<file path="src/rtl/tcdm_rx_if_ipa_pkg.sv">
// Shared types and constants for the mini DMA channel TCDM write initiator.
package mchan_ipa_pkg;

  typedef enum logic [1:0] {
    RX_RUN,
    RX_DRAIN,
    RX_DONE
  } rx_if_state_e;

  localparam logic [3:0] TCDM_BE_FULL = 4'b1111;

endpackage

</file>
<file path="src/rtl/tcdm_rx_if_ipa_if.sv">
// Beat, RX data and TCDM bus signals of the write initiator.
// slave = the initiator's view, master = the environment's view.
interface tcdm_rx_if_ipa_if #(
  parameter int unsigned TRANS_SID_WIDTH = 2,
  parameter int unsigned TCDM_ADD_WIDTH  = 12
);

  logic                       beat_eop_i;
  logic [TRANS_SID_WIDTH-1:0] beat_sid_i;
  logic [TCDM_ADD_WIDTH-1:0]  beat_add_i;
  logic [3:0]                 beat_be_i;
  logic                       beat_we_ni;
  logic                       beat_req_i;
  logic                       beat_gnt_o;

  logic [31:0]                rx_data_dat_i;
  logic                       rx_data_req_i;
  logic                       rx_data_gnt_o;

  logic                       tcdm_req_o;
  logic [31:0]                tcdm_add_o;
  logic                       tcdm_we_o;
  logic [31:0]                tcdm_wdata_o;
  logic [3:0]                 tcdm_be_o;
  logic                       tcdm_gnt_i;
  logic [31:0]                tcdm_r_rdata_i;
  logic                       tcdm_r_valid_i;

  modport slave (
    input  beat_eop_i, beat_sid_i, beat_add_i, beat_be_i, beat_we_ni, beat_req_i,
    output beat_gnt_o,
    input  rx_data_dat_i, rx_data_req_i,
    output rx_data_gnt_o,
    output tcdm_req_o, tcdm_add_o, tcdm_we_o, tcdm_wdata_o, tcdm_be_o,
    input  tcdm_gnt_i, tcdm_r_rdata_i, tcdm_r_valid_i
  );

  modport master (
    output beat_eop_i, beat_sid_i, beat_add_i, beat_be_i, beat_we_ni, beat_req_i,
    input  beat_gnt_o,
    output rx_data_dat_i, rx_data_req_i,
    input  rx_data_gnt_o,
    input  tcdm_req_o, tcdm_add_o, tcdm_we_o, tcdm_wdata_o, tcdm_be_o,
    output tcdm_gnt_i, tcdm_r_rdata_i, tcdm_r_valid_i
  );

endinterface

</file>
<file path="src/rtl/tcdm_rx_if_ipa_fifo.sv">
// Small circular FIFO; head is visible combinationally on data_o.
// Occupancy is tracked by the owner, which never pushes when full
// unless it pops in the same cycle.
module mchan_fifo_ipa #(
  parameter int unsigned DATA_WIDTH = 3,
  parameter int unsigned DATA_DEPTH = 2
) (
  input  logic                  clk_i,
  input  logic                  rst_i,
  input  logic                  push_i,
  input  logic [DATA_WIDTH-1:0] data_i,
  input  logic                  pop_i,
  output logic [DATA_WIDTH-1:0] data_o
);

  localparam int unsigned PTR_W = (DATA_DEPTH > 1) ? $clog2(DATA_DEPTH) : 1;

  logic [DATA_WIDTH-1:0] r_mem [DATA_DEPTH];
  logic [PTR_W-1:0]      r_wr_ptr;
  logic [PTR_W-1:0]      r_rd_ptr;

  function automatic logic [PTR_W-1:0] ptr_inc(input logic [PTR_W-1:0] p);
    return (p == PTR_W'(DATA_DEPTH - 1)) ? '0 : p + PTR_W'(1);
  endfunction

  // Storage write; contents need no reset since pointers define validity.
  always_ff @(posedge clk_i) begin
    if (push_i) r_mem[r_wr_ptr] <= data_i;
  end

  // Read/write pointer advance.
  always_ff @(posedge clk_i or posedge rst_i) begin
    if (rst_i) begin
      r_wr_ptr <= '0;
      r_rd_ptr <= '0;
    end else begin
      if (push_i) r_wr_ptr <= ptr_inc(r_wr_ptr);
      if (pop_i)  r_rd_ptr <= ptr_inc(r_rd_ptr);
    end
  end

  assign data_o = r_mem[r_rd_ptr];

endmodule

</file>
<file path="src/rtl/tcdm_rx_if_ipa.sv">
// Write-side TCDM initiator: pairs write beats with RX data words, issues
// TCDM writes, tracks outstanding acks and pulses synch on eop acks.
module tcdm_rx_if_ipa
  import mchan_ipa_pkg::*;
#(
  parameter int unsigned TRANS_SID_WIDTH = 2,
  parameter int unsigned TCDM_ADD_WIDTH  = 12,
  parameter int unsigned OUTSTANDING     = 2
) (
  input  logic                       clk_i,
  input  logic                       rst_i,
  tcdm_rx_if_ipa_if.slave            bus,
  output logic                       synch_req_o,
  output logic [TRANS_SID_WIDTH-1:0] synch_sid_o,
  input  logic                       flush_i,
  output logic                       flush_done_o,
  output logic                       err_o
);

  localparam int unsigned CNT_W = $clog2(OUTSTANDING + 1);
  localparam int unsigned QW    = TRANS_SID_WIDTH + 1;

  rx_if_state_e     r_state;
  rx_if_state_e     w_state_nxt;
  logic [CNT_W-1:0] r_cnt;
  logic [CNT_W-1:0] w_cnt_nxt;
  logic             r_err;
  logic             w_ack;
  logic             w_issue;
  logic             w_push;
  logic [QW-1:0]    w_head;
  logic             w_unused;

  // An ack in the same cycle frees a slot, so a full queue can still accept.
  assign w_ack   = bus.tcdm_r_valid_i & (r_cnt != '0);
  assign w_issue = (r_state == RX_RUN) & ~flush_i & bus.beat_req_i & ~bus.beat_we_ni
                 & bus.rx_data_req_i & ((r_cnt < CNT_W'(OUTSTANDING)) | w_ack);
  assign w_push  = w_issue & bus.tcdm_gnt_i;

  mchan_fifo_ipa #(
    .DATA_WIDTH (QW),
    .DATA_DEPTH (OUTSTANDING)
  ) i_sid_fifo (
    .clk_i  (clk_i),
    .rst_i  (rst_i),
    .push_i (w_push),
    .data_i ({bus.beat_sid_i, bus.beat_eop_i}),
    .pop_i  (w_ack),
    .data_o (w_head)
  );

  // Outstanding count: net of this cycle's push and pop.
  always_comb begin
    w_cnt_nxt = r_cnt;
    if (w_push && !w_ack)      w_cnt_nxt = r_cnt + CNT_W'(1);
    else if (!w_push && w_ack) w_cnt_nxt = r_cnt - CNT_W'(1);
  end

  // Flush FSM next state; DRAIN looks at the post-pop count.
  always_comb begin
    w_state_nxt = r_state;
    case (r_state)
      RX_RUN:   if (flush_i) w_state_nxt = RX_DRAIN;
      RX_DRAIN: begin
        if (!flush_i)              w_state_nxt = RX_RUN;
        else if (w_cnt_nxt == '0)  w_state_nxt = RX_DONE;
      end
      RX_DONE:  if (!flush_i) w_state_nxt = RX_RUN;
      default:  w_state_nxt = RX_RUN;
    endcase
  end

  // State, count and sticky error registers.
  always_ff @(posedge clk_i or posedge rst_i) begin
    if (rst_i) begin
      r_state <= RX_RUN;
      r_cnt   <= '0;
      r_err   <= 1'b0;
    end else begin
      r_state <= w_state_nxt;
      r_cnt   <= w_cnt_nxt;
      if (bus.tcdm_r_valid_i && (r_cnt == '0)) r_err <= 1'b1;
    end
  end

  assign synch_req_o  = w_ack & w_head[0];
  assign synch_sid_o  = synch_req_o ? w_head[QW-1:1] : '0;
  assign flush_done_o = (r_state == RX_DONE);
  assign err_o        = r_err;

  assign bus.tcdm_req_o    = w_issue;
  assign bus.beat_gnt_o    = w_push;
  assign bus.rx_data_gnt_o = w_push;
  assign bus.tcdm_add_o    = 32'(bus.beat_add_i);
  assign bus.tcdm_we_o     = bus.beat_we_ni;
  assign bus.tcdm_wdata_o  = bus.rx_data_dat_i;
  assign bus.tcdm_be_o     = bus.beat_be_i;

  // Write acks carry no data.
  assign w_unused = ^bus.tcdm_r_rdata_i;

endmodule

</file>
<file path="src/flat_wrapper.sv">
// flat-port wrapper written by rule: the top's interface ports become plain ports
module tcdm_rx_if_ipa_flat import mchan_ipa_pkg::*;
#(
  parameter int unsigned TRANS_SID_WIDTH = 2,
  parameter int unsigned TCDM_ADD_WIDTH  = 12,
  parameter int unsigned OUTSTANDING     = 2
)
  (clk_i, rst_i, synch_req_o, synch_sid_o, flush_i, flush_done_o, err_o, bus_beat_eop_i, bus_beat_sid_i, bus_beat_add_i, bus_beat_be_i, bus_beat_we_ni, bus_beat_req_i, bus_beat_gnt_o, bus_rx_data_dat_i, bus_rx_data_req_i, bus_rx_data_gnt_o, bus_tcdm_req_o, bus_tcdm_add_o, bus_tcdm_we_o, bus_tcdm_wdata_o, bus_tcdm_be_o, bus_tcdm_gnt_i, bus_tcdm_r_rdata_i, bus_tcdm_r_valid_i);
  tcdm_rx_if_ipa_if #(.TRANS_SID_WIDTH(TRANS_SID_WIDTH), .TCDM_ADD_WIDTH(TCDM_ADD_WIDTH)) bus_i ();
  input  logic clk_i;
  input  logic rst_i;
  output logic synch_req_o;
  output logic [TRANS_SID_WIDTH-1:0] synch_sid_o;
  input  logic flush_i;
  output logic flush_done_o;
  output logic err_o;
  input wire logic [$bits(bus_i.beat_eop_i)-1:0] bus_beat_eop_i;
  input wire logic [$bits(bus_i.beat_sid_i)-1:0] bus_beat_sid_i;
  input wire logic [$bits(bus_i.beat_add_i)-1:0] bus_beat_add_i;
  input wire logic [$bits(bus_i.beat_be_i)-1:0] bus_beat_be_i;
  input wire logic [$bits(bus_i.beat_we_ni)-1:0] bus_beat_we_ni;
  input wire logic [$bits(bus_i.beat_req_i)-1:0] bus_beat_req_i;
  output wire logic [$bits(bus_i.beat_gnt_o)-1:0] bus_beat_gnt_o;
  input wire logic [$bits(bus_i.rx_data_dat_i)-1:0] bus_rx_data_dat_i;
  input wire logic [$bits(bus_i.rx_data_req_i)-1:0] bus_rx_data_req_i;
  output wire logic [$bits(bus_i.rx_data_gnt_o)-1:0] bus_rx_data_gnt_o;
  output wire logic [$bits(bus_i.tcdm_req_o)-1:0] bus_tcdm_req_o;
  output wire logic [$bits(bus_i.tcdm_add_o)-1:0] bus_tcdm_add_o;
  output wire logic [$bits(bus_i.tcdm_we_o)-1:0] bus_tcdm_we_o;
  output wire logic [$bits(bus_i.tcdm_wdata_o)-1:0] bus_tcdm_wdata_o;
  output wire logic [$bits(bus_i.tcdm_be_o)-1:0] bus_tcdm_be_o;
  input wire logic [$bits(bus_i.tcdm_gnt_i)-1:0] bus_tcdm_gnt_i;
  input wire logic [$bits(bus_i.tcdm_r_rdata_i)-1:0] bus_tcdm_r_rdata_i;
  input wire logic [$bits(bus_i.tcdm_r_valid_i)-1:0] bus_tcdm_r_valid_i;
  assign bus_i.beat_eop_i = bus_beat_eop_i;
  assign bus_i.beat_sid_i = bus_beat_sid_i;
  assign bus_i.beat_add_i = bus_beat_add_i;
  assign bus_i.beat_be_i = bus_beat_be_i;
  assign bus_i.beat_we_ni = bus_beat_we_ni;
  assign bus_i.beat_req_i = bus_beat_req_i;
  assign bus_beat_gnt_o = bus_i.beat_gnt_o;
  assign bus_i.rx_data_dat_i = bus_rx_data_dat_i;
  assign bus_i.rx_data_req_i = bus_rx_data_req_i;
  assign bus_rx_data_gnt_o = bus_i.rx_data_gnt_o;
  assign bus_tcdm_req_o = bus_i.tcdm_req_o;
  assign bus_tcdm_add_o = bus_i.tcdm_add_o;
  assign bus_tcdm_we_o = bus_i.tcdm_we_o;
  assign bus_tcdm_wdata_o = bus_i.tcdm_wdata_o;
  assign bus_tcdm_be_o = bus_i.tcdm_be_o;
  assign bus_i.tcdm_gnt_i = bus_tcdm_gnt_i;
  assign bus_i.tcdm_r_rdata_i = bus_tcdm_r_rdata_i;
  assign bus_i.tcdm_r_valid_i = bus_tcdm_r_valid_i;
  tcdm_rx_if_ipa #(.TRANS_SID_WIDTH(TRANS_SID_WIDTH), .TCDM_ADD_WIDTH(TCDM_ADD_WIDTH), .OUTSTANDING(OUTSTANDING)) u_core (.clk_i(clk_i), .rst_i(rst_i), .bus(bus_i), .synch_req_o(synch_req_o), .synch_sid_o(synch_sid_o), .flush_i(flush_i), .flush_done_o(flush_done_o), .err_o(err_o));
endmodule
</file>
<file path="config.mk">
export PLATFORM = asap7
export DESIGN_NAME = tcdm_rx_if_ipa_flat
export DESIGN_NICKNAME = d
export VERILOG_FILES = /design/src/rtl/tcdm_rx_if_ipa_pkg.sv /design/src/rtl/tcdm_rx_if_ipa_if.sv /design/src/rtl/tcdm_rx_if_ipa_fifo.sv /design/src/rtl/tcdm_rx_if_ipa.sv /design/src/flat_wrapper.sv
export SDC_FILE = /design/constraint.sdc
export NUM_CORES = 1
export LEC_CHECK = 0
export ABC_AREA = 1
export BUFFER_PORTS_ARGS = -buffer_cell BUFx2_ASAP7_75t_R
export CAP_MARGIN = 20
export CORE_MARGIN = 1.5
export CORE_UTILIZATION = 35
export CORNER = WC
export CTS_BUF_LIST = BUFx8_ASAP7_75t_R
export DETAILED_ROUTE_END_ITERATION = 10
export GPL_TIMING_DRIVEN = 0
export PLACE_DENSITY = 0.81
export SLEW_MARGIN = 10
export SYNTH_ARGS = -nofsm -noshare
export SYNTH_HDL_FRONTEND = slang
export SYNTH_HIERARCHICAL = 1
export SYNTH_MINIMUM_KEEP_SIZE = 0
export SYNTH_SLANG_ARGS = --single-unit
</file>
<file path="constraint.sdc">
# times in ps, capacitances in fF
create_clock -name clk_i -period 400 [get_ports clk_i]
set_clock_uncertainty 10 [all_clocks]
set_input_delay 80 -clock clk_i [delete_from_list [all_inputs] [get_ports clk_i]]
set_output_delay 80 -clock clk_i [all_outputs]
set_load 3 [all_outputs]
</file>
After elaboration in Yosys (flattened, before gate mapping)
Memories as Yosys holds them, arrays and structs flattened.
Cells that the tools add are included.
{"block": "totals", "register_bits": 7, "latch_bits": 0, "ramBits": 6, "rom_bits": 0, "inputBits": 91, "output_inout_bits": 77, "elab_cells": 49, "memories": 1}
{"name": "u_core.i_sid_fifo.r_mem", "words": 2, "width": 3, "read_ports": 1, "rd_clocked_by_memory_dff": 0, "wr": 1, "line": "tcdm_rx_if_ipa_fifo.sv:18", "rtl": "logic [DATA_WIDTH-1:0] r_mem [DATA_DEPTH];"}
{"block": "op_classes", "addsub": 4, "n_mul": 0, "n_div": 0, "order_cmp": 1, "eq_ne": 5, "shifts": 0, "n_mux": 12, "bitwise": 11, "reduce_logical": 10}
{"op": "$mux W2", "count": 7}
{"op": "$and A1 B1 Y1", "count": 8}
{"op": "$logic_not A2 Y1", "count": 3}
{"op": "$pmux W2 S3", "count": 1}
{"op": "$mux W1", "count": 4}
{"op": "$ne A2 B2 Y1 const B", "count": 2}
{"op": "$logic_and A1 B1 Y1", "count": 3}
{"op": "$ne A3 B2 Y1 const B", "count": 1}
{"op": "$reduce_and A3 Y1", "count": 1}
{"op": "$add A1 B1 Y1 const B", "count": 2}
{"op": "$add A2 B1 Y2 const B", "count": 1}
{"op": "$eq A2 B1 Y1 const B", "count": 1}
{"op": "$eq A2 B2 Y1 const B", "count": 1}
{"op": "$logic_not A1 Y1", "count": 2}
{"op": "$lt A2 B2 Y1 const B", "count": 1}
{"op": "$not A1 Y1", "count": 2}
{"op": "$reduce_bool A2 Y1", "count": 1}
{"op": "$sub A2 B1 Y2 const B", "count": 1}
{"op": "$or A1 B1 Y1", "count": 1}

Longest topological paths before layout
Gate-level depths: netlist of run 1.
{"block": "logic_depth", "ltp_word": 15, "ltp_mapped": 10, "ltp_nobuf": 10}

Hierarchy
The synthesis of run 1 kept the hierarchy.
{"module": "tcdm_rx_if_ipa", "n_inst": 1, "cells_per_inst": 139, "area_per_inst_um2": 13.341, "seq_area_each_um2": 1.895}
{"module": "mchan_fifo_ipa", "n_inst": 1, "cells_per_inst": 47, "area_per_inst_um2": 6.911, "seq_area_each_um2": 2.508}

Least setup slack after synthesis of run 1
Ideal clock, no wire load.
{"block": "synth_path", "path_kind": "register to register", "startpoint": "register u_core.r_cnt[1]", "endpoint": "register u_core.r_state[1]", "arrival_ps": 367.0, "required_time_ps": 353.7, "setup_slack_ps": -13.3, "path_stages_with_launch": 10, "path_buffers": 0, "synth_period_minus_slack_ps": 413.3, "cell_sequence": "DFFASRHQNx1 -> INVx4 -> NAND2x2 -> NAND2x2 -> NOR2x2 -> AOI21x1 -> NOR2x1 -> XOR2x2 -> NAND2x1 -> OAI21x1"}
{"block": "synth_via", "elab_chain_len": 12, "word_cells_on_any_way": 17}
{"element": "start, declared", "line": "tcdm_rx_if_ipa.sv:25", "rtl": "logic [CNT_W-1:0] r_cnt;"}
{"element": "start signal, assigned", "line": "tcdm_rx_if_ipa.sv:81", "rtl": "r_cnt <= w_cnt_nxt;"}
{"element": "$reduce_bool A2 Y1", "line": "tcdm_rx_if_ipa.sv:35", "rtl": "assign w_ack = bus.tcdm_r_valid_i & (r_cnt != '0);"}
{"element": "$and A1 B1 Y1", "line": "tcdm_rx_if_ipa.sv:35"}
{"element": "$or A1 B1 Y1 (*)", "line": "tcdm_rx_if_ipa.sv:37", "rtl": "& bus.rx_data_req_i & ((r_cnt < CNT_W'(OUTSTANDING)) | w_ack);"}
{"element": "$and A1 B1 Y1 (*)", "line": "tcdm_rx_if_ipa.sv:37"}
{"element": "net bus_tcdm_req_o", "line": "flat_wrapper.sv:27", "rtl": "output wire logic [$bits(bus_i.tcdm_req_o)-1:0] bus_tcdm_req_o;"}
{"element": "$and A1 B1 Y1 (*)", "line": "tcdm_rx_if_ipa.sv:38", "rtl": "assign w_push = w_issue & bus.tcdm_gnt_i;"}
{"element": "$logic_not A1 Y1", "line": "tcdm_rx_if_ipa.sv:56", "rtl": "else if (!w_push && w_ack) w_cnt_nxt = r_cnt - CNT_W'(1);"}
{"element": "$logic_and A1 B1 Y1", "line": "tcdm_rx_if_ipa.sv:56"}
{"element": "$mux W2", "line": "tcdm_rx_if_ipa.sv:56"}
{"element": "$mux W2 (*)", "line": "tcdm_rx_if_ipa.sv:55", "rtl": "if (w_push && !w_ack) w_cnt_nxt = r_cnt + CNT_W'(1);"}
{"element": "$logic_not A2 Y1 (*)", "line": "tcdm_rx_if_ipa.sv:66", "rtl": "else if (w_cnt_nxt == '0) w_state_nxt = RX_DONE;"}
{"element": "$ne A3 B2 Y1 (no source line) (*)"}
{"element": "$reduce_and A3 Y1 (no source line) (*)"}
{"element": "end signal, assigned", "line": "tcdm_rx_if_ipa.sv:80", "rtl": "r_state <= w_state_nxt;"}
{"element": "end, declared", "line": "tcdm_rx_if_ipa.sv:23", "rtl": "rx_if_state_e r_state;"}
The timed path passes the listed nets; every way through them passes the cells marked *.
A chain may end at the register's enable or synchronous reset.

Final worst setup path of run 1
{"block": "layout_path", "startpoint": "register u_core.r_cnt[1]", "endpoint": "output port synch_sid_o[0]"}
{"block": "layout_via", "elab_chain_len": 4}
{"element": "$reduce_bool A2 Y1", "line": "tcdm_rx_if_ipa.sv:35"}
{"element": "$and A1 B1 Y1", "line": "tcdm_rx_if_ipa.sv:35"}
{"element": "net u_core.w_ack", "line": "tcdm_rx_if_ipa.sv:28", "rtl": "logic w_ack;"}
{"element": "$and A1 B1 Y1", "line": "tcdm_rx_if_ipa.sv:86", "rtl": "assign synch_req_o = w_ack & w_head[0];"}
{"element": "$mux W2", "line": "tcdm_rx_if_ipa.sv:87", "rtl": "assign synch_sid_o = synch_req_o ? w_head[QW-1:1] : '0;"}
{"element": "end, declared", "line": "flat_wrapper.sv:13", "rtl": "output logic [TRANS_SID_WIDTH-1:0] synch_sid_o;"}
The timed path passes the listed nets, and every way through them passes these cells.

==> results of run 1 <==
## sequential cells by signal, summed over array words and instances (netlist names)
name	cells
u_core/i_sid_fifo/r_mem	6
u_core/r_cnt	2
u_core/r_state	2
u_core/err_o	1
u_core/i_sid_fifo/r_rd_ptr	1
u_core/i_sid_fifo/r_wr_ptr	1
## logic make-up after synthesis
| group | synth area share, % |
|---|---|
| buf+inv | 35.8 |
| compound gates | 11.6 |
| simple gates | 27.8 |
| xor+xnor | 2.45 |
| flops | 21.7 |
| other cells | 0.648 |
## worst max-delay path: stages (launching register included)
cell and delay [ps]:
DFFASRHQNx1 113, AO21x2 66, INVx6 17, AND3x1 37, BUFx3 32
## cell usage in the layout, fill, tap and decap left out, types with 7 or more instances in the layout
cell type    Yosys  layout
NAND2x1         12      12
INVx1           14      15
NAND3x1          8       8
OAI21x1          8       8
BUFx2           70     136
AOI21x1          8       8
INVx2            7       7
DFFASRHQNx1      7       7
TIEHIx1          2       7
NAND2x2          9       9
BUFx3            0      11
NOR2x1          10      10
TIELOx1          1      20
## through the flow
step	instances	setup slack (ps)	instance area [µm²]	TNS [ps]
after floorplan	210	-7.72	21.3	-12.3
after global placement	331	-17.0	27.8	-41.7
after detailed placement	331	-19.4	27.8	-48.1
after CTS	345	-19.7	29.3	-104
after global routing	346	-25.4	29.5	-155
final	346	-16.2	29.5	-73.1
## layout make-up
type / instances / area share, %
plain buffers: 73 / 19.6
clock buffers: 3 / 1.78
clock inverters: 1 / 0.148
inverters: 23 / 4.15
multi-input cells: 72 / 29.0
flip-flops and latches: 13 / 14.9
well taps: 54 / 5.34
tie cells: 27 / 4.01
repair buffers: 80 / 21.0
## final timing paths
| check | to | slack (ps) | from |
|---|---|---|---|
| setup / recovery | synch_sid_o[0] | -16 | u_core/r_cnt[1] |
| hold / removal | u_core/i_sid_fifo/r_wr_ptr | 16 | rst_i |
| setup reg to reg | u_core/r_state[1] | -13 | u_core/r_cnt[1] |
| hold reg to reg | u_core/i_sid_fifo/r_mem[1][0] | 82 | u_core/i_sid_fifo/r_mem[1][0] |
| max in group asynchronous | u_core/r_cnt[0] | 339 | rst_i |
| min in group clk_i | u_core/err_o | 49 | bus_tcdm_r_valid_i |
## power groups by stage
stage | combinational (mW) | sequential (mW) | clock [mW]
floorplan | 0.115 | 0.0575 | 0
global placement | 0.132 | 0.0580 | 0
CTS | 0.146 | 0.0557 | 0.0300
detailed placement | 0.134 | 0.0581 | 0
global route | 0.154 | 0.0567 | 0.0309
finish | 0.146 | 0.0559 | 0.0297
## what timing repair did
action | in CTS | in global routing
setup buffers | 10 | 3
cloned | 0 | 0
hold buffers | 0 | 0
gates resized for setup | 11 | 8
endpoints found under the setup margin | 8 | 8
pin swaps | 3 | 9
## routing by layer
layer | track usage, % | vias up | wire (µm)
M7 | 0 | - | 0
M6 | 0 | 0 | 0
M5 | 3.80 | 0 | 63
M4 | 3.82 | 78 | 75
M3 | 10.5 | 160 | 218
M2 | 7.88 | 722 | 134
M1 | - | 671 | -
==> impl_results.md, run 1 <==
- Status: finished, violations left
- Failing checks: negative setup slack
- Row count: 27
- Hold slack final: 15.7 ps
- RSZ-0062 raised after global routing: yes
- Top Ports: 168
- Via-to-Cell Ratio: 4.71
- Yosys Warn Count: 34
- Root buffer cell: BUFx8
- Top_reg_cell synth: DFFASRHQNx1
- ANT cells: 0
- Async SR Flop Fraction: 53.8%
- Area grow syn2layout: 45.6%
- Register area: 4.40 µm²
- Die W: 10.6 µm
- Height of the chip: 10.6 µm
- Fin crit share: 104%
- Yosys top cell by area: BUFx2
- CP max FO: 4
- Worst-path clk slew: 18 ps
- Number of synthesized register bits: 13
- DRC violations left: 0
- Layout Nets: 384
- Achievable frequency: 2400 MHz
- Critical Path RT: 310 ps
- Port Buffers: 67
- Sw power: 93.2 µW
- Share of layout cells above drive strength 1: 64.0%
- DP HPWL: 456 µm
- Power share of the clock group: 12.8%
- Antenna Nets Post-Route: 0
- Slew @ Worst Pin: 74.1 ps
- Crit path kind: flop to primary output
- Slew headroom: 76.9%
- R2R depth: 9
- Synth cell types: 28
- Num CTS Buffers: 3
- Cell Area, Synth: 20.3 µm²
- First-pass GRT wire length: 758 µm
- Hold Crit Class: input pin to asynchronous set/reset pin
- Area of the multi-input gates: 8.54 µm²
- Final WS setup: -16.2 ps
- H-tree levels: 1
- Seq pwr share: 24.1%
- Initial Util: 36.7%
- Total GRT Usage: 5.26%
- Fillcell total: 311
- Total congestion overflow: 0
- CTS tree: built
- Setup violations, final: 6
- MaxCap Viol Count: 0
- Largest net degree at the start of global routing: 11
- Core Util, Final: 53.5%
- Clock buffer depth: 2
- Count leader, synth: BUFx2
- Total power: 231 µW
- Die ar.: 112 µm²
- Cells taking the most area after synthesis: BUFx2 (25%), DFFASRHQNx1 (13%), DFFHQNx1 (8.6%)
- Pre-antenna DRT Iters: 3
- Worst Setup End Kind: primary output
- Initial DRC count: 8
- Period minus WS final: 416 ps
- Comb pwr share: 63.0%
- Mean post-synth cell area: 0.109 µm²
- Post-synth top cells: BUFx2 (70), INVx1 (14), NAND2x1 (12)
- Vias in the first global route: 1751
- Final wirelength: 492 µm
- Final Hold Vio Count: 0
- Arr. time, crit path: 326 ps
- Pins Over Slew Limit: 0
- Via Count: 1631
- Cell area power density: 7850 nW/µm²
- Syn Inst Count: 186
- Total clock sinks: 13
- Peak VDD IR: 2.08 mV
- GP Congestion: 0.497
- Clock latency on the worst-skew pair: 60 ps
- Core ar.: 55.1 µm²
- Cell-internal power: 138 µW
- Switching share of total power: 40.3%
- Register area share after synthesis: 21.7%
- Startpoint Class: flop
- Wirelength per Cell: 1.42 µm
- Leakage power: 375 nW
- Yosys top cell area share: 25.2%
No activity file was read; power rests on OpenSTA's default activity.
==> inputs of run 2 (changes only) <==
--- a/config.mk
+++ b/config.mk
@@ -15,6 +15,7 @@
 export DETAILED_ROUTE_END_ITERATION = 10
 export GPL_TIMING_DRIVEN = 0
 export PLACE_DENSITY = 0.81
+export SKIP_CTS_REPAIR_TIMING = 1
 export SLEW_MARGIN = 10
 export SYNTH_ARGS = -nofsm -noshare
 export SYNTH_HDL_FRONTEND = slang
==> impl_results.md, run 2 (synthesized netlist as in run 1, its figures left out) <==
- Share of layout cells above drive strength 1: 63.9% (-0.096 points)
- Core Util, Final: 53.7% (+0.21 points)
- Row count: 27 (unchanged)
- Port Buffers: 67 (unchanged)
- Hold slack final: 15.6 ps (-0.0319 ps)
- Failing checks: negative setup slack
- Fin area: 29.6 µm² (+0.40%)
- Initial Util: 36.7% (unchanged)
- Worst Setup End Kind: primary output
- Total GRT Usage: 5.11% (-0.15 points)
- Final wirelength: 489 µm (-0.61%)
- Core ar.: 55.1 µm² (unchanged)
- Antenna Nets Post-Route: 0 (unchanged)
- Worst r2r dst: u_core/r_state[0]
- Worst-path clk slew: 18 ps (about the same)
- Final Hold Vio Count: 0 (unchanged)
- Dpl ws: -19.4 ps (unchanged)
- Root buffer cell: BUFx8
- CP max FO: 6 (+2)
- Height of the chip: 10.6 µm (unchanged)
- Total congestion overflow: 0 (unchanged)
- Area grow syn2layout: 46.1%
- Hold Crit Class: input pin to asynchronous set/reset pin
- Peak VDD IR: 2.20 mV (+5.8%)
- Pins Over Slew Limit: 0 (unchanged)
- Clock latency on the worst-skew pair: 60 ps (about the same)
- Fin crit share: 109% (+4.8 points)
- DRC violations left: 0 (unchanged)
- Fillcell total: 320 (+2.9%)
- Slew headroom: 72.8% (-4.1 points)
- Via-to-Cell Ratio: 4.65 (-1.3%)
- Crit path kind: flop to primary output
- R2R depth: 9 (unchanged)
- Largest net degree at the start of global routing: 11 (unchanged)
- Leakage power: 376 nW (+0.39%)
- Worst R2R Setup Slack: -26 ps (-12 ps)
- Commonest non-fill, non-tap cell in the layout: BUFx2
- ANT cells: 0 (unchanged)
- RSZ-0062 raised after global routing: yes
- R2R Path Start: u_core/r_cnt[1]
- Setup violations, final: 7 (+1)
- Most frequent cells in the layout: BUFx2 (141), TIELOx1 (20), INVx1 (15), NAND2x1 (12), NOR2x1 (10)
- GP Congestion: 0.497 (unchanged)
- First-pass GRT wire length: 735 µm (-3.0%)
- Vias in the first global route: 1697 (-3.1%)
- Largest registers: u_core/i_sid_fifo/r_mem (6), u_core/r_cnt (2), u_core/r_state (2)
- Final WS setup: -35.4 ps (-19.2 ps)
- Wirelength per Cell: 1.41 µm (-1.2%)
- Total clock sinks: 13 (unchanged)
- Die W: 10.6 µm (unchanged)
- Cell area power density: 7740 nW/µm² (-1.5%)
- Critical Path RT: 310 ps (about the same)
- Num CTS Buffers: 3 (unchanged)
- Arr. time, crit path: 345 ps (+19 ps)
- Die ar.: 112 µm² (unchanged)
- CTS tree: built
- DP HPWL: 456 µm (unchanged)
- Top Ports: 168 (unchanged)
- Period minus WS final: 435 ps (+19.2 ps)
- Clock buffer depth: 2 (unchanged)
- Startpoint Class: flop
- Top reg by flops: u_core/i_sid_fifo/r_mem
- Placed cell areas: 27.8 µm² (unchanged)
- MaxCap Viol Count: 0 (unchanged)
- Initial DRC count: 13 (+5)
- Status: finished, violations left
- Max reg flops: 6 (unchanged)
- Total power: 229 µW (-1.1%)
- Achievable frequency: 2300 MHz (-4.4%)
- H-tree levels: 1 (unchanged)
- Pre-antenna DRT Iters: 2 (-1)
- Slew @ Worst Pin: 87.1 ps (+13.0 ps)
- Layout Nets: 386 (+0.52%)
- Via Count: 1619 (-0.74%)
-- run 2: final cells by class --
cell class                 count  area (µm²)  area share [%]
sequential                    13        4.40            14.9
tie                           27        1.18            3.99
multi-input combinational     72        8.47            28.6
timing repair buffer          80        6.12            20.7
clock buffer                   3       0.525            1.77
buffer                        75        6.05            20.4
clock inverter                 1      0.0437           0.148
inverter                      23        1.22            4.14
tap                           54        1.57            5.32
-- run 2: worst max-delay path by stage --
| stage | startpoint | endpoint | cells after the start |
|---|---|---|---|
| 2_1_floorplan | u_core/r_cnt[1] | u_core/r_state[1] | 9 |
| 6_report | u_core/r_cnt[1] | synch_sid_o[0] | 5 |
| 3_5_place_dp | u_core/r_cnt[1] | u_core/r_state[0] | 9 |
| 3_3_place_gp | u_core/r_cnt[1] | u_core/r_state[0] | 9 |
| 5_1_grt | u_core/r_cnt[1] | synch_sid_o[0] | 5 |
| 4_1_cts | u_core/r_cnt[1] | bus_rx_data_gnt_o | 6 |
-- run 2: layer usage --
layer / up-vias / track usage (%) / wire length [µm]
M1: 674 / - / -
M2: 705 / 7.85 / 132
M3: 162 / 9.90 / 218
M4: 78 / 3.75 / 75
M5: 0 / 3.80 / 62
M6: 0 / 0 / 0
M7: - / 0 / 0
-- run 2: stage by stage --
step                      TNS, ps  instances
after floorplan             -12.3        210
after global placement      -41.7        331
after detailed placement    -48.1        331
after CTS                    -349        335
after global routing         -261        348
final                        -172        348
-- run 2: where the power goes --
part	switching (mW)	leakage (nW)	internal (mW)
registers	0.00783	35.2	0.0487
clock network	0.00946	10.3	0.0202
logic	0.0753	331	0.0670
total	0.0926	376	0.136
-- run 2: worst max-delay path, stage by stage, from the launching register on --
cell and delay [ps]:
DFFASRHQNx1 120, AO21x1 50, BUFx6f 33, INVx6 14
AND3x1 35, BUFx3 32
==> inputs of run 3 (changes only) <==
--- a/config.mk
+++ b/config.mk
@@ -6,15 +6,14 @@
 export NUM_CORES = 1
 export LEC_CHECK = 0
 export ABC_AREA = 1
-export BUFFER_PORTS_ARGS = -buffer_cell BUFx2_ASAP7_75t_R
 export CAP_MARGIN = 20
 export CORE_MARGIN = 1.5
-export CORE_UTILIZATION = 35
+export CORE_UTILIZATION = 41
 export CORNER = WC
 export CTS_BUF_LIST = BUFx8_ASAP7_75t_R
 export DETAILED_ROUTE_END_ITERATION = 10
+export DONT_BUFFER_PORTS = 1
 export GPL_TIMING_DRIVEN = 0
-export PLACE_DENSITY = 0.81
 export SKIP_CTS_REPAIR_TIMING = 1
 export SLEW_MARGIN = 10
 export SYNTH_ARGS = -nofsm -noshare
==> impl_results.md, run 3 (synthesized netlist as in run 1, its figures left out) <==
- Grt M4 use: 5.31% (+1.6 points)
- Worst Setup End Kind: primary output
- Fin crit share: 108% (-0.80 points)
- GR peak layer: M2
- First-pass GRT wire length: 644 µm (-12%)
- Final WS setup: -32.2 ps (+3.20 ps)
- Via-to-Cell Ratio: 4.81 (+3.4%)
- Peak VDD IR: 2.04 mV (-7.6%)
- Pins Over Slew Limit: 0 (unchanged)
- Seq pwr share: 24.9% (+0.2 points)
- Pre-antenna DRT Iters: 2 (unchanged)
- Achievable frequency: 2310 MHz (+0.74%)
- Switching share of total power: 40.9% (+0.42 points)
- Sw power: 92.7 µW (about the same)
- Core ar.: 47.0 µm² (-15%)
- Die W: 10.0 µm (-5.4%)
- Initial Util: 43.1% (+6.3 points)
- Share of layout cells above drive strength 1: 54.8% (-9.2 points)
- Root buffer cell: BUFx8
- Cell-internal power: 134 µW (-1.6%)
- Top reg by flops: u_core/i_sid_fifo/r_mem
- Clock buffer depth: 2 (unchanged)
- Cell area power density: 9060 nW/µm² (+17%)
- Antenna Nets Post-Route: 0 (unchanged)
- Worst-path clk slew: 18 ps (about the same)
- Status: finished, violations left
- CP max FO: 7 (+1)
- Dpl cells: 260 (-21%)
- Total GRT Usage: 5.10% (about the same)
- Slew @ Worst Pin: 97.4 ps (+10.4 ps)
- Hold Crit Class: input pin to asynchronous set/reset pin
- Port Buffers: 0 (-100%)
- Grt M2 use: 8.86% (+1.0 points)
- MaxCap Viol Count: 0 (unchanged)
- Top Ports: 168 (unchanged)
- Arr. time, crit path: 342 ps (-3 ps)
- Max reg flops: 6 (unchanged)
- Critical Path RT: 310 ps (about the same)
- ANT cells: 0 (unchanged)
- Final wirelength: 457 µm (-6.5%)
- DP HPWL: 413 µm (-9.4%)
- Height of the chip: 10.0 µm (-5.4%)
- Period minus WS final: 432 ps (-3.20 ps)
- Leakage power: 309 nW (-18%)
- Comb pwr share: 61.8% (-0.5 points)
- GP Congestion: 0.490 (-1.2%)
- Slew headroom: 69.6% (-3.2 points)
- Placed cell areas: 22.8 µm² (-18%)
- Total clock sinks: 13 (unchanged)
- Via Count: 1347 (-17%)
- Clock latency on the worst-skew pair: 60 ps (about the same)
- Most frequent cells in the layout: BUFx2 (78), TIELOx1 (20), INVx1 (15), NAND2x1 (12), NOR2x1 (10)
- Setup TNS Final: -145 ps (+26.4 ps)
- CTS tree: built
- Layout Nets: 322 (-17%)
- Total power: 227 µW (-0.96%)
- Largest registers: u_core/i_sid_fifo/r_mem (6), u_core/r_cnt (2), u_core/r_state (2)
- Fin area: 25.0 µm² (-15%)
- Grt M3 use: 7.34% (-2.6 points)
- Wirelength per Cell: 1.63 µm (+16%)
- Largest net degree at the start of global routing: 11 (unchanged)
- Total congestion overflow: 0 (unchanged)
- DRC violations left: 0 (unchanged)
- Crit path kind: flop to primary output
- Failing checks: negative setup slack
- Startpoint Class: flop
- Die ar.: 101 µm² (-11%)
- Fin cells: 280 (-20%)
- Commonest non-fill, non-tap cell in the layout: BUFx2
- Num CTS Buffers: 3 (unchanged)
- Vias in the first global route: 1376 (-19%)
- Power share of the clock group: 13.2% (+0.2 points)
- RSZ-0062 raised after global routing: yes
- Initial DRC count: 14 (+1)
- Area grow syn2layout: 23.6%
- H-tree levels: 1 (unchanged)
- Final Hold Vio Count: 0 (unchanged)
- Setup violations, final: 7 (unchanged)
- Row count: 25 (-7.4%)
-- run 3: cell types whose count changed in the layout (fill, tap and decap cells not counted), sizes merged --
cell and change:
BUF -64
-- run 3: final timing paths --
check	from	endpoint	slack, ps	cells after the start
min in group clk_i	flush_i	u_core/r_state[1]	17	2
min reg2reg	u_core/i_sid_fifo/r_mem[1][0]	u_core/i_sid_fifo/r_mem[1][0]	81	3
min	rst_i	u_core/i_sid_fifo/r_rd_ptr	16	2
max	u_core/r_cnt[1]	bus_rx_data_gnt_o	-32	5
max in group asynchronous	rst_i	u_core/r_state[0]	338	2
max reg2reg	u_core/r_cnt[1]	u_core/r_state[0]	-29	12
-- run 3: power by group through the flow --
stage	clock network (mW)	registers (mW)	logic, mW
final	0.0300	0.0565	0.140
after global routing	0.0316	0.0572	0.147
after CTS	0.0303	0.0574	0.123
after detailed placement	0	0.0581	0.123
after global placement	0	0.0580	0.122
after floorplan	0	0.0575	0.115
-- run 3: final cells by class --
cell class / count / area, µm²
multi-input cells: 72 / 8.76
tie cells: 27 / 1.18
well taps: 50 / 1.46
clock buffers: 3 / 0.525
plain buffers: 75 / 6.11
flip-flops and latches: 13 / 4.40
repair buffers: 16 / 1.33
fillers: 287 / 22.0
inverters: 23 / 1.22
clock inverters: 1 / 0.0437
-- run 3: metrics by stage --
step / util [%] / worst slack, ps / hold WS, ps
6_report: 53.2 / -32.2 / 16.1
5_1_grt: 53.2 / -49.4 / 17.4
4_1_cts: 49.6 / -63.2 / -13.6
3_5_place_dp: 48.4 / -33.4 / 51.9
3_3_place_gp: 48.4 / -32.5 / 51.9
2_1_floorplan: - / -7.72 / 50.8
-- run 3: metal layers --
| layer | up-vias | wire length, µm | share of wire [%] |
|---|---|---|---|
| M6 | 0 | 0 | 0 |
| M5 | 0 | 65 | 14 |
| M3 | 146 | 154 | 34 |
| M1 | 546 | - | - |
| M7 | - | 0 | 0 |
| M4 | 62 | 90 | 20 |
| M2 | 593 | 146 | 32 |
-- run 3: worst max-delay path, cell delays in order (launching register included) --
cell         delay [ps]
DFFASRHQNx1         121
INVx4                24
NAND2x2              17
NAND2x2              24
NOR3x2               49
BUFx6f               45
